[config.mk]
export PLATFORM = asap7
export DESIGN_NAME = rx_axis_adapter
export DESIGN_NICKNAME = d
export VERILOG_FILES = /design/src/rtl/rx_axis_adapter.sv
export SDC_FILE = /design/constraint.sdc
export NUM_CORES = 1
export LEC_CHECK = 0
export BUFFER_PORTS_ARGS = -buffer_cell BUFx2_ASAP7_75t_R
export CORE_MARGIN = 1
export CORE_UTILIZATION = 40
export CORNER = TC
export CTS_CLUSTER_SIZE = 12
export DETAILED_ROUTE_END_ITERATION = 8
export GPL_ROUTABILITY_DRIVEN = 0
export SETUP_SLACK_MARGIN = 50.0
export SYNTH_ARGS = -nofsm -noshare
export SYNTH_HDL_FRONTEND = slang
export SYNTH_SLANG_ARGS = --single-unit
[constraint.sdc]
# times in ps, capacitances in fF
create_clock -name clk -period 252 [get_ports clk]
set_input_delay 50.4 -clock clk [delete_from_list [all_inputs] [get_ports clk]]
set_output_delay 50.4 -clock clk [all_outputs]
set_load 3 [all_outputs]
[src/rtl/rx_axis_adapter.sv]
// rx_axis_adapter: converts the RX datapath {payload, mty} beat stream into an
// AXI4-Stream master with full tready backpressure.
//
// Storage is a two-entry skid buffer:
//   O : output register, drives m_axis_* directly
//   S : skid register, catches a beat accepted while O is held
// rx_int_ready is simply !S.valid, so there is no combinational path from
// m_axis_tready back to rx_int_ready.
//
// mty handling:
//   0        idle, beat ignored (not stored, no overflow, not counted)
//   BYTES    full, non-last beat
//   1..B-1   last beat with mty valid bytes
//   >BYTES   treated as BYTES-1
// tkeep and tlast are computed once, on entry, and stored alongside the payload.
//
// Optional build macro: RX_STATS_EN adds the frame_cnt and beat_cnt ports and counters.
// Without it, neither the counters nor their ports exist.
module rx_axis_adapter #(
   parameter int DWIDTH = 112,
   parameter int MTY_W  = 4,
   parameter int CNT_W  = 32
) (
   input  logic                      clk,
   input  logic                      rst_n,
   input  logic [DWIDTH+MTY_W-1:0]   rx_int_data,
   input  logic                      rx_int_valid,
   output logic                      rx_int_ready,
   output logic [DWIDTH-1:0]         m_axis_tdata,
   output logic [DWIDTH/8-1:0]       m_axis_tkeep,
   output logic                      m_axis_tlast,
   output logic                      m_axis_tvalid,
   input  logic                      m_axis_tready,
   output logic                      overflow
`ifdef RX_STATS_EN
   ,
   output logic [CNT_W-1:0]          frame_cnt,
   output logic [CNT_W-1:0]          beat_cnt
`endif
);

   localparam int BYTES = DWIDTH / 8;
   localparam logic [MTY_W-1:0] MTY_FULL = MTY_W'(BYTES);
   localparam logic [MTY_W-1:0] MTY_MAXL = MTY_W'(BYTES - 1);

   logic [DWIDTH-1:0] in_data;
   logic [MTY_W-1:0]  in_mty;
   logic [MTY_W-1:0]  in_mty_eff;
   logic [BYTES-1:0]  in_keep;
   logic              in_last;
   logic              in_nonidle;
   logic              accept;
   logic              pop;

   logic [DWIDTH-1:0] o_data_q, o_data_d;
   logic [BYTES-1:0]  o_keep_q, o_keep_d;
   logic              o_last_q, o_last_d;
   logic              o_valid_q, o_valid_d;

   logic [DWIDTH-1:0] s_data_q, s_data_d;
   logic [BYTES-1:0]  s_keep_q, s_keep_d;
   logic              s_last_q, s_last_d;
   logic              s_valid_q, s_valid_d;

   logic              overflow_q, overflow_d;

   assign in_data    = rx_int_data[DWIDTH+MTY_W-1:MTY_W];
   assign in_mty     = rx_int_data[MTY_W-1:0];
   assign in_nonidle = (in_mty != '0);

   assign rx_int_ready = ~s_valid_q;
   assign accept       = rx_int_valid & rx_int_ready & in_nonidle;
   assign pop          = o_valid_q & m_axis_tready;

   // Decode the incoming mty into stored byte enables and end-of-frame flag.
   always_comb begin
      in_mty_eff = (in_mty > MTY_FULL) ? MTY_MAXL : in_mty;
      in_last    = (in_mty_eff != MTY_FULL);
      in_keep    = '0;
      for (int i = 0; i < BYTES; i++) begin
         in_keep[BYTES-1-i] = (int'(in_mty_eff) > i);
      end
   end

   // Skid-buffer next state: refill O from S first, then from the input;
   // a beat arriving while O is held parks in S.
   always_comb begin
      o_data_d  = o_data_q;
      o_keep_d  = o_keep_q;
      o_last_d  = o_last_q;
      o_valid_d = o_valid_q;
      s_data_d  = s_data_q;
      s_keep_d  = s_keep_q;
      s_last_d  = s_last_q;
      s_valid_d = s_valid_q;

      if (!o_valid_q || pop) begin
         if (s_valid_q) begin
            o_data_d  = s_data_q;
            o_keep_d  = s_keep_q;
            o_last_d  = s_last_q;
            o_valid_d = 1'b1;
            if (accept) begin
               s_data_d  = in_data;
               s_keep_d  = in_keep;
               s_last_d  = in_last;
               s_valid_d = 1'b1;
            end else begin
               s_valid_d = 1'b0;
            end
         end else if (accept) begin
            o_data_d  = in_data;
            o_keep_d  = in_keep;
            o_last_d  = in_last;
            o_valid_d = 1'b1;
         end else begin
            o_valid_d = 1'b0;
         end
      end else if (accept) begin
         s_data_d  = in_data;
         s_keep_d  = in_keep;
         s_last_d  = in_last;
         s_valid_d = 1'b1;
      end
   end

   // Sticky flag for a non-idle beat offered while the buffer is full.
   always_comb begin
      overflow_d = overflow_q | (rx_int_valid & in_nonidle & ~rx_int_ready);
   end

   // Buffer and flag registers with synchronous active-low reset.
   always_ff @(posedge clk) begin
      if (!rst_n) begin
         o_data_q   <= '0;
         o_keep_q   <= '0;
         o_last_q   <= 1'b0;
         o_valid_q  <= 1'b0;
         s_data_q   <= '0;
         s_keep_q   <= '0;
         s_last_q   <= 1'b0;
         s_valid_q  <= 1'b0;
         overflow_q <= 1'b0;
      end else begin
         o_data_q   <= o_data_d;
         o_keep_q   <= o_keep_d;
         o_last_q   <= o_last_d;
         o_valid_q  <= o_valid_d;
         s_data_q   <= s_data_d;
         s_keep_q   <= s_keep_d;
         s_last_q   <= s_last_d;
         s_valid_q  <= s_valid_d;
         overflow_q <= overflow_d;
      end
   end

   assign m_axis_tdata  = o_data_q;
   assign m_axis_tkeep  = o_keep_q;
   assign m_axis_tlast  = o_last_q;
   assign m_axis_tvalid = o_valid_q;
   assign overflow      = overflow_q;

`ifdef RX_STATS_EN
   logic [CNT_W-1:0] frame_cnt_q, frame_cnt_d;
   logic [CNT_W-1:0] beat_cnt_q, beat_cnt_d;

   // Delivered-beat and delivered-frame counts; both wrap naturally.
   always_comb begin
      beat_cnt_d  = beat_cnt_q;
      frame_cnt_d = frame_cnt_q;
      if (pop) begin
         beat_cnt_d = beat_cnt_q + 1'b1;
         if (o_last_q) begin
            frame_cnt_d = frame_cnt_q + 1'b1;
         end
      end
   end

   // Counter registers with synchronous active-low reset.
   always_ff @(posedge clk) begin
      if (!rst_n) begin
         beat_cnt_q  <= '0;
         frame_cnt_q <= '0;
      end else begin
         beat_cnt_q  <= beat_cnt_d;
         frame_cnt_q <= frame_cnt_d;
      end
   end

   assign frame_cnt = frame_cnt_q;
   assign beat_cnt  = beat_cnt_q;
`endif

endmodule

==> results of run 1 <==
-- layer usage --
| layer | part of all wire [%] | up-vias | track usage, % |
|---|---|---|---|
| M1 | - | 5890 | - |
| M2 | 41 | 8059 | 23.8 |
| M3 | 46 | 914 | 18.1 |
| M4 | 9.9 | 186 | 2.46 |
| M5 | 3.3 | 0 | 2.22 |
| M6 | 0 | 0 | 0 |
| M7 | 0 | - | 0 |
-- worst min-delay path, delay by kind of cell --
| family | cells | cell delay, ps |
|---|---|---|
| buffers and inverters | 3 | 50 |
| AO/OA/AOI/OAI | 1 | 30 |
-- final timing paths --
check,to,slack [ps],cells after the start
max reg2reg,m_axis_tdata[30]$_SDFFE_PN0P_,-54,10
min reg2reg,m_axis_tlast$_SDFFE_PN0P_,66,2
max,m_axis_tdata[30]$_SDFFE_PN0P_,-54,10
min,s_data_q[0]$_SDFFE_PN0P_,11,4
-- stage by stage --
stage | setup TNS [ps] | hold WS [ps] | power, mW
2_1_floorplan | -350 | 65.8 | 1.73
3_3_place_gp | -5179 | 64.5 | 1.85
3_5_place_dp | -5356 | 64.4 | 1.86
4_1_cts | -2104 | 1.18 | 2.91
5_1_grt | -12471 | 2.24 | 3.12
6_report | -10718 | 11.0 | 3.04
-- synthesized netlist by cell type (all sizes together) --
cell / instances / area (um^2)
AOI22: 1 / 0.146
OR3: 9 / 0.787
OR4: 4 / 0.423
OA211: 139 / 16.2
OA21: 13 / 1.33
NOR2: 119 / 10.4
AND2: 6 / 0.525
NAND2: 117 / 10.2
DFFHQN: 257 / 74.9
AND3: 239 / 20.9
OR2: 118 / 10.3
BUF: 128 / 10.1
AO22: 1 / 0.131
AO21: 127 / 11.2
NAND3: 1 / 0.292
AO32: 2 / 0.233
INV: 143 / 6.25
OAI21: 2 / 0.233
-- cell families (layout without fill, tap and decap cells) --
group,Yosys count,in the layout,share of synthesized area [%]
buffers and inverters,271,882,9.35
AO/OA/AOI/OAI,285,285,16.9
AND/OR/NAND/NOR,613,613,30.9
flip-flops,257,257,42.9
-- power groups by stage --
stage | logic, mW | clock network [mW] | registers (mW)
2_1_floorplan | 0.352 | 0 | 1.38
3_3_place_gp | 0.474 | 0 | 1.38
3_5_place_dp | 0.475 | 0 | 1.38
4_1_cts | 0.569 | 0.994 | 1.34
5_1_grt | 0.741 | 1.04 | 1.35
6_report | 0.713 | 0.982 | 1.35
-- repair_timing --
item / 4_1_cts / 5_1_grt
gates resized for setup: 80 / 306
gates cloned: 16 / 34
endpoints found under the hold margin: 188 / 4
setup buffers: 18 / 88
hold buffers: 225 / 3
endpoints found under the setup margin: 386 / 387
pin swaps: 16 / 79
-- final cells by class --
cell class	instances	area (um^2)
Tap cell	154	4.49
Clock buffer	56	7.64
Sequential cell	257	75.0
Inverter	143	6.63
Multi-Input combinational cell	898	86.3
Timing Repair Buffer	683	72.8
Fill cell	2137	181
-- registers in the layout (all words and copies together), names as in the netlist --
register	flops
m_axis_tdata	112
s_data_q	112
m_axis_tkeep	14
s_keep_q	14
m_axis_tlast	1
m_axis_tvalid	1
overflow	1
s_last_q	1
s_valid_q	1
-- cell usage in the layout, fill, tap and decap left out --
cell | netlist | routed
INVx1 | 143 | 120
BUFx4 | 0 | 6
OA21x2 | 13 | 13
AO22x2 | 0 | 1
DFFHQNx3 | 0 | 1
OR3x1 | 9 | 9
NAND2x1 | 117 | 95
AO21x1 | 120 | 120
OA211x2 | 139 | 139
AND2x4 | 0 | 4
BUFx24 | 0 | 6
AND2x2 | 6 | 2
OAI21x1 | 2 | 2
NOR2x1 | 119 | 98
AO32x1 | 2 | 2
BUFx4f | 2 | 15
AND3x1 | 239 | 238
BUFx2 | 113 | 361
INVx5 | 0 | 1
OR4x1 | 3 | 3
BUFx10 | 0 | 2
BUFx12f | 0 | 56
NAND2x2 | 0 | 22
AOI22x1 | 1 | 1
NOR2x2 | 0 | 21
BUFx16f | 0 | 10
OR2x2 | 118 | 118
OR4x2 | 1 | 1
BUFx3 | 5 | 193
INVx2 | 0 | 22
BUFx6f | 8 | 61
BUFx8 | 0 | 29
AO21x2 | 7 | 7
NAND3x2 | 1 | 1
DFFHQNx1 | 257 | 256
AND3x4 | 0 | 1
==> summary.txt, run 1 <==
Floorplan
  • Total die area: approximately 520 um^2
  • Die Height: approximately 23 um
  • Area of the core: ~430 um^2
  • Ports: between 200 and 300
  • Starting Density: 40.3%
  • Std cell rows: 77
  • DIE WIDTH: around 23 um

Route
  • Drt first pass iters: 4
  • Wire length on M4: around 470 um
  • Wl on M2: a little under 2000 um
  • # DRC: 0
  • Total Wirelength: between 4000 and 5000 um
  • Initial drt markers: 330
  • Wire length on M3: ~2200 um
  • DRT antenna net count: 0
  • Wire per inst: between 2 and 2.5 um
  • Via density: ~7
  • Vias: 15,000

Clocking
  • TritonCTS clock tree: built
  • Skew-Pair Late Insertion Delay: 106 ps
  • Root Driver: BUFx4
  • Reg clk slew, reported paths: approximately 17 ps
  • Deepest clock path buffer count: 3
  • Cts bufs inserted: 31
  • Clock sinks: 257
  • Htree depth: 1

Synthesis
  • Syn nets: 1,546
  • Syn Area/Cell: ~0.12 um^2
  • Synth Warn #: 1
  • Post-synthesis sequential area ratio: about 43%
  • Count of different cell masters after synthesis: 23
  • #FFs+latches synth: around 260
  • Mapped Cells: 1,426
  • Mapped cell area: 175 um^2

Global routing
  • First-pass GRT wire length: around 6700 um
  • Remaining global-route overflow: 0
  • GRT Total Usage: under 10%
  • Vias in the first global route: approximately 13,000
  • Largest net degree at the start of global routing: between 80 and 90

Worst setup path
  • Crit end category: flip-flop
  • CP bufs+invs: 7
  • Crit path from: s_valid_q$_SDFFE_PN0P_
  • WS Path Type: reg -> reg
  • R2r startpoint: s_valid_q$_SDFFE_PN0P_
  • Crit-path most repeated cell: BUFx6f
  • Critical path cell sequence: BUFx3 > BUFx6f > BUFx12f > INVx5 > AO22x2 > BUFx6f > BUFx6f > BUFx16f > AND3x1 > OR2x2
  • Req. time, crit path: between 300 and 400 ps
  • Critical-path top delay cell: DFFHQNx3
  • Crit-path max cell delay: 74 ps
  • Family with the most delay on the worst path: buffers and inverters
  • CP max FO: 10
  • Arrival time worst endpoint: approximately 390 ps
  • Startpoint types: flip-flop

Power and ir drop
  • Power Density: 12,000 mW/mm^2
  • Int Power: approximately 2.3 mW
  • Sw Share: around a quarter
  • Combinational share of power: around a quarter
  • Switching pwr: about 0.78 mW
  • Clock power share: 32.3%
  • Seq pwr share: about 44%
  • Peak VDD IR: roughly 5000 uV
  • P_leak: 278 nW

Layout
  • Synthesis-to-finish area growth: 44.8%
  • End-of-flow core utilization: about three fifths
  • Proportion of layout cells with a drive suffix above 1: between 50% and 60%
  • Fin area: between 200 and 300 um^2
  • Post-Layout Cell Count: approximately 2,200
  • Antenna diodes: 0
  • Final #Nets: ~2,100

STA
  • Period utilisation layout: 121%
  • Fmax achieved: roughly 3300 MHz
  • Slew @ Worst Pin: between 100 and 150 ps
  • Final Hold Viols: 0
  • Final Worst Setup Slack: -53.7 ps
  • Skew final: just over 9 ps
  • Max-slew violations: 0
  • Final critical-path required period: between 300 and 400 ps
  • Slew margin rel.: between 60% and 70%
  • Unrepaired setup endpoints after global routing: yes
  • Setup violators final: 253

Placed design
  • Pre-CTS setup slack: -29.2 ps
  • Placed cell count: roughly 1,800
  • Number of I/O port buffers: roughly 250
  • Hpwl dp: approximately 2500 um
  • Post-place instance area: between 150 and 200 um^2

Job
  • Max Cap Viol: 0

Outcome
  • Status: finished with violations
  • Failing checks: negative setup slack

Worst hold path
  • HP Class: in -> reg
  • HP Start: rx_int_data[4]
Power figures use the tool's default switching activity.
==> run 2: changes to the inputs <==
--- a/config.mk
+++ b/config.mk
@@ -6,6 +6,7 @@
 export NUM_CORES = 1
 export LEC_CHECK = 0
 export BUFFER_PORTS_ARGS = -buffer_cell BUFx2_ASAP7_75t_R
+export CORE_ASPECT_RATIO = 1.4
 export CORE_MARGIN = 1
 export CORE_UTILIZATION = 40
 export CORNER = TC
==> constraint.sdc (replaced) <==
# times in ps, capacitances in fF
create_clock -name clk -period 252 [get_ports clk]
set_input_delay 50.4 -clock clk [delete_from_list [all_inputs] [get_ports clk]]
set_output_delay 50.4 -clock clk [all_outputs]
set_load 2 [all_outputs]
==> summary.txt, run 2 (synthesis gave the netlist of run 1 again) <==
Outcome
  • Status: finished with violations
  • Failing checks: negative setup slack

Placed design
  • Number of I/O port buffers: 249 (unchanged)
  • Hpwl dp: 2510 um (+1.4%)
  • Placed cell count: 1,788 (+2.1%)

STA
  • Slew @ Worst Pin: 146 ps (+42.2 ps)
  • Final critical-path required period: 303 ps (-2.28 ps)
  • Final Hold Viols: 0 (unchanged)
  • Unrepaired setup endpoints after global routing: yes
  • Slew margin rel.: 54.4% (-13 points)
  • Fmax achieved: 3300 MHz (+0.75%)
  • Period utilisation layout: 120% (-0.90 points)
  • Max-slew violations: 0 (unchanged)
  • Final Worst Setup Slack: -51.4 ps (+2.28 ps)
  • Setup violators final: 249 (-1.6%)
  • Skew final: 13.5 ps (+4.21 ps)

Route
  • Wire per inst: 1.99 um (-9.0%)
  • Initial drt markers: 401 (+22%)
  • Wire length on M4: 338 um (-29%)
  • Total Wirelength: 3900 um (-18%)
  • Wire length on M3: 1820 um (-17%)
  • Drt first pass iters: 4 (unchanged)
  • Wl on M2: 1620 um (-17%)
  • DRT antenna net count: 0 (unchanged)
  • Via density: 6.67 (-2.9%)
  • Vias: 13,100 (-13%)
  • # DRC: 0 (unchanged)

Floorplan
  • Die Height: 26.7 um (+17%)
  • Std cell rows: 91 (+18%)
  • Ports: 250 (unchanged)
  • Area of the core: 433 um^2 (-0.19%)
  • DIE WIDTH: 19.7 um (-14%)
  • Total die area: 525 um^2 (+0.22%)
  • Starting Density: 40.4% (+0.076 points)

Global routing
  • Remaining global-route overflow: 0 (unchanged)
  • Vias in the first global route: 12,300 (-6.7%)
  • First-pass GRT wire length: 6050 um (-9.7%)
  • GRT Total Usage: 8.62% (-0.91 points)
  • Largest net degree at the start of global routing: 84 (unchanged)

Layout
  • Antenna diodes: 0 (unchanged)
  • Post-Layout Cell Count: 1,965 (-10%)
  • Synthesis-to-finish area growth: 26.3%
  • Layout fillers: 2,251 (+5.3%)
  • Final #Nets: 1,893 (-11%)
  • Commonest non-fill, non-tap cells in the layout: BUFx2 (375), DFFHQNx1 (256), AND3x1 (239)
  • Proportion of layout cells with a drive suffix above 1: 45.1% (-8.5 points)
  • Commonest non-fill, non-tap cell in the layout: BUFx2
  • Area of the multi-input gates: 85.3 um^2 (-1.1%)
  • FF/Latch Area: 75.0 um^2 (unchanged)

Power and ir drop
  • Final Total Pwr: 3.02 mW (-0.71%)
  • Power Density: 13,700 mW/mm^2 (+14%)
  • Peak VDD IR: 5630 uV (+14%)
  • P_leak: 216 nW (-22%)

Worst hold path
  • HP Class: in -> reg
  • HP Start: rx_int_data[82]

Worst setup path
  • R2r startpoint: s_valid_q$_SDFFE_PN0P_
  • Crit-path max cell delay: 70 ps (-4 ps)
  • Req. time, crit path: 339 ps (-2 ps)
  • Family with the most delay on the worst path: compound AO/OA/AOI/OAI gates
  • WS Path Type: reg -> reg
  • Startpoint types: flip-flop
  • Arrival time worst endpoint: 390 ps (-4 ps)
  • Crit path from: s_valid_q$_SDFFE_PN0P_
  • CP bufs+invs: 3 (-4)
  • Crit end category: flip-flop
  • CP max FO: 83 (+73)
  • Critical path cell sequence: BUFx3 > BUFx6f > BUFx12f > NAND2x2 > OAI21x1 > OA211x2 > AO21x2
  • Critical-path top delay cell: DFFHQNx3

Clocking
  • Cts bufs inserted: 25 (-19%)
  • TritonCTS clock tree: built
  • Reg clk slew, reported paths: 13 ps (-4 ps)
  • Clock sinks: 257 (unchanged)
  • Htree depth: 1 (unchanged)
  • Skew-Pair Late Insertion Delay: 98 ps (-7 ps)
  • Deepest clock path buffer count: 3 (unchanged)
  • Root Driver: BUFx8

Job
  • Max Cap Viol: 0 (unchanged)
-- run 2: changes by cell type in the layout (fill, tap and decap cells not counted), moves of 22 or more --
| cell | previous run | this run |
|---|---|---|
| BUFx12f | 56 | 17 |
| BUFx3 | 193 | 31 |
| BUFx6f | 61 | 21 |
| BUFx8 | 29 | 4 |
| INVx1 | 120 | 142 |
| INVx2 | 22 | 0 |
-- run 2: final cells by class --
cell class	count	share of cell area [%]
flip-flops and latches	257	34.0
multi-input cells	898	38.7
clock buffers	35	3.77
clock inverters	2	0.119
repair buffers	448	18.2
well taps	182	2.41
inverters	143	2.86
-- run 2: where the power goes --
group          leakage [nW]  total [mW]  internal [mW]  switching (mW)
Combinational           146       0.511          0.271           0.239
Sequential             57.4        1.35           1.32          0.0349
Clock                  13.0        1.16          0.680           0.478
-- run 2: worst paths after layout --
check | cells past startpoint | slack, ps | end
worst max-delay path | 7 | -51 | m_axis_tkeep[3]$_SDFFE_PN0P_
worst min-delay path | 3 | 4 | s_data_q[78]$_SDFFE_PN0P_
worst max register to register | 7 | -51 | m_axis_tkeep[3]$_SDFFE_PN0P_
worst min register to register | 2 | 64 | m_axis_tlast$_SDFFE_PN0P_
-- run 2: worst min-delay path, cell delays in order --
cell and delay [ps]:
BUFx2 15, BUFx2 18, OA211x2 30
-- run 2: metal layers --
layer  vias up  part of all wire [%]  track usage, %
M6           0                     0               0
M2        6967                    41            20.3
M1        5395                     -               -
M7           -                     0               0
M4         140                   8.7            2.51
M3         598                    47            17.2
M5           0                   3.2            1.96
-- run 2: stage by stage --
step / setup slack (ps) / utilization, % / area, um^2 / hold slack [ps] / setup TNS, ps
global route: -57.1 / 51.0 / 221 / -0.427 / -8765
CTS: -28.6 / 50.2 / 217 / 0.286 / -4073
global placement: -37.4 / 45.8 / 198 / 63.4 / -5906
floorplan: -4.53 / - / 178 / 65.8 / -279
finish: -51.4 / 51.0 / 221 / 3.91 / -6883
detailed placement: -32.0 / 45.8 / 198 / 63.7 / -5976
-- run 2: what timing repair did --
action                                  in CTS  in global routing
endpoints found under the setup margin     386                387
hold endpoints to repair                   112                  5
hold buffers                               113                  5
resized for setup                           20                 23
cloned                                       2                  4
pin swaps                                    2                  2
setup buffers                                6                 10
==> run 3: changes to the inputs <==
--- a/config.mk
+++ b/config.mk
@@ -6,6 +6,7 @@
 export NUM_CORES = 1
 export LEC_CHECK = 0
 export BUFFER_PORTS_ARGS = -buffer_cell BUFx2_ASAP7_75t_R
+export CAP_MARGIN = 25
 export CORE_ASPECT_RATIO = 1.4
 export CORE_MARGIN = 1
 export CORE_UTILIZATION = 40
@@ -17,3 +18,4 @@
 export SYNTH_ARGS = -nofsm -noshare
 export SYNTH_HDL_FRONTEND = slang
 export SYNTH_SLANG_ARGS = --single-unit
+export TNS_END_PERCENT = 10
==> summary.txt, run 3 (synthesis gave the netlist of run 1 again) <==
Global routing
  • M2 Use GR: 20.5% (+0.25 points)
  • Largest net degree at the start of global routing: 78 (-7.1%)
  • M3 Use GR: 18.8% (+1.6 points)
  • GR peak layer: M2
  • First-pass GRT wire length: 6290 um (+4.0%)
  • GRT Total Usage: 9.00% (+0.39 points)
  • GR Layer Usage M4: 2.01% (-0.50 points)
  • Vias in the first global route: 12,600 (+2.8%)
  • Remaining global-route overflow: 0 (unchanged)

Placed design
  • Post-place instance area: 197 um^2 (-0.38%)
  • Placed cell count: 1,796 (+0.45%)
  • Number of I/O port buffers: 249 (unchanged)
  • Pre-CTS setup slack: -30.6 ps (+1.39 ps)
  • Hpwl dp: 2620 um (+4.3%)

STA
  • Period utilisation layout: 114% (-6.3 points)
  • Setup violators final: 232 (-6.8%)
  • Slew margin rel.: 45.6% (-8.8 points)
  • Hold Slack: 5.61 ps (+1.70 ps)
  • Fmax achieved: 3480 MHz (+5.5%)
  • Skew final: 8.47 ps (-4.99 ps)
  • Setup TNS Final: -4056 ps (+2827 ps)
  • Max-slew violations: 0 (unchanged)
  • Final critical-path required period: 288 ps (-15.9 ps)
  • Final Hold Viols: 0 (unchanged)
  • Final Worst Setup Slack: -35.6 ps (+15.9 ps)
  • Unrepaired setup endpoints after global routing: yes
  • Slew @ Worst Pin: 174 ps (+28.1 ps)

Clocking
  • TritonCTS clock tree: built
  • Clock sinks: 257 (unchanged)
  • Root Driver: BUFx8
  • Skew-Pair Late Insertion Delay: 93 ps (-6 ps)
  • Deepest clock path buffer count: 3 (unchanged)
  • Htree depth: 1 (unchanged)
  • Reg clk slew, reported paths: 12 ps (about the same)
  • Cts bufs inserted: 25 (unchanged)

Job
  • Max Cap Viol: 0 (unchanged)

Layout
  • End-of-flow core utilization: 51.4% (+0.40 points)
  • Post-Layout Cell Count: 1,967 (+0.10%)
  • Final #Nets: 1,896 (+0.16%)
  • Fin area: 222 um^2 (+0.79%)
  • Proportion of layout cells with a drive suffix above 1: 44.6% (-0.50 points)
  • Antenna diodes: 0 (unchanged)
  • Commonest non-fill, non-tap cells in the layout: DFFHQNx1 (256), BUFx2 (241), AND3x1 (239)
  • Synthesis-to-finish area growth: 27.3%
  • Commonest non-fill, non-tap cell in the layout: DFFHQNx1

Worst setup path
  • Crit end category: flip-flop
  • Family with the most delay on the worst path: flip-flops
  • Crit-path max cell delay: 74 ps (+4 ps)
  • Critical path cell sequence: BUFx3 > BUFx10 > NOR2x1 > AO21x1 > AND3x1 > OR2x2
  • CP bufs+invs: 2 (-1)
  • Startpoint types: flip-flop
  • WS Path Type: reg -> reg
  • Req. time, crit path: 331 ps (-7 ps)
  • CP max FO: 77 (-7.2%)
  • Arrival time worst endpoint: 367 ps (-23 ps)
  • Critical-path top delay cell: DFFHQNx3

Floorplan
  • Total die area: 525 um^2 (unchanged)
  • Starting Density: 40.4% (unchanged)
  • Area of the core: 433 um^2 (unchanged)
  • Die Height: 26.7 um (unchanged)
  • DIE WIDTH: 19.7 um (unchanged)
  • Ports: 250 (unchanged)
  • Std cell rows: 91 (unchanged)

Route
  • Drt first pass iters: 4 (unchanged)
  • Total Wirelength: 3990 um (+2.1%)
  • Initial drt markers: 349 (-13%)
  • DRT antenna net count: 0 (unchanged)
  • Via density: 6.81 (+2.2%)
  • Wire per inst: 2.03 um (+2.0%)
  • # DRC: 0 (unchanged)
  • Vias: 13,400 (+2.3%)

Outcome
  • Status: finished with violations
  • Failing checks: negative setup slack

Power and ir drop
  • Peak VDD IR: 5500 uV (-2.3%)
  • P_leak: 225 nW (+4.2%)
  • Power Density: 13,600 mW/mm^2 (-0.60%)
  • Final Total Pwr: 3.02 mW (+0.19%)

Worst hold path
  • HP Class: in -> reg
run 3: cell types whose count changed in the layout (fill, tap and decap cells not counted), moves of 3 or more:
cell and delta:
BUFx12f -3, BUFx6f +30, BUFx4f +3, BUFx2 -134, NAND2x1 +25, INVx1 -15, NAND2x2 -25, BUFx3 +110
INVx2 +16
run 3: routing by layer:
layer / wire (um) / vias to the layer above
M4: 306 / 155
M6: 0 / 0
M2: 1600 / 7188
M1: - / 5400
M7: 0 / -
M5: 147 / 0
M3: 1930 / 653
run 3: worst reg2reg max path: stages (launching register included):
cell and delay [ps]:
DFFHQNx3 74, BUFx3 29, BUFx10 32, NOR2x1 77, AO21x1 20, AND3x1 24
OR2x2 19
run 3: area by class of cell:
cell class | instances | area [um^2]
Fill cell | 2221 | 210
Multi-Input combinational cell | 898 | 83.9
Sequential cell | 257 | 75.0
Timing Repair Buffer | 451 | 43.3
Clock buffer | 35 | 8.31
Inverter | 143 | 6.49
Tap cell | 182 | 5.31
Clock inverter | 1 | 0.117
run 3: worst paths after layout:
kind	from	slack (ps)	end	cells after the start
min	rx_int_valid	6	overflow$_SDFF_PN0_	3
min reg2reg	m_axis_tlast$_SDFFE_PN0P_	66	m_axis_tlast$_SDFFE_PN0P_	2
max reg2reg	s_valid_q$_SDFFE_PN0P_	-36	m_axis_tdata[82]$_SDFFE_PN0P_	6
max	s_valid_q$_SDFFE_PN0P_	-36	m_axis_tdata[82]$_SDFFE_PN0P_	6
run 3: repair_timing:
action | CTS | global route
cloned | 11 | 0
setup buffers | 9 | 3
gates resized for setup | 171 | 45
hold buffers | 112 | 0
setup endpoints to repair | 384 | 387
hold endpoints to repair | 112 | 0
run 3: power by group:
part | switching, mW | internal, mW
Combinational | 0.241 | 0.287
Sequential | 0.0346 | 1.32
Clock | 0.470 | 0.675
Total | 0.746 | 2.28
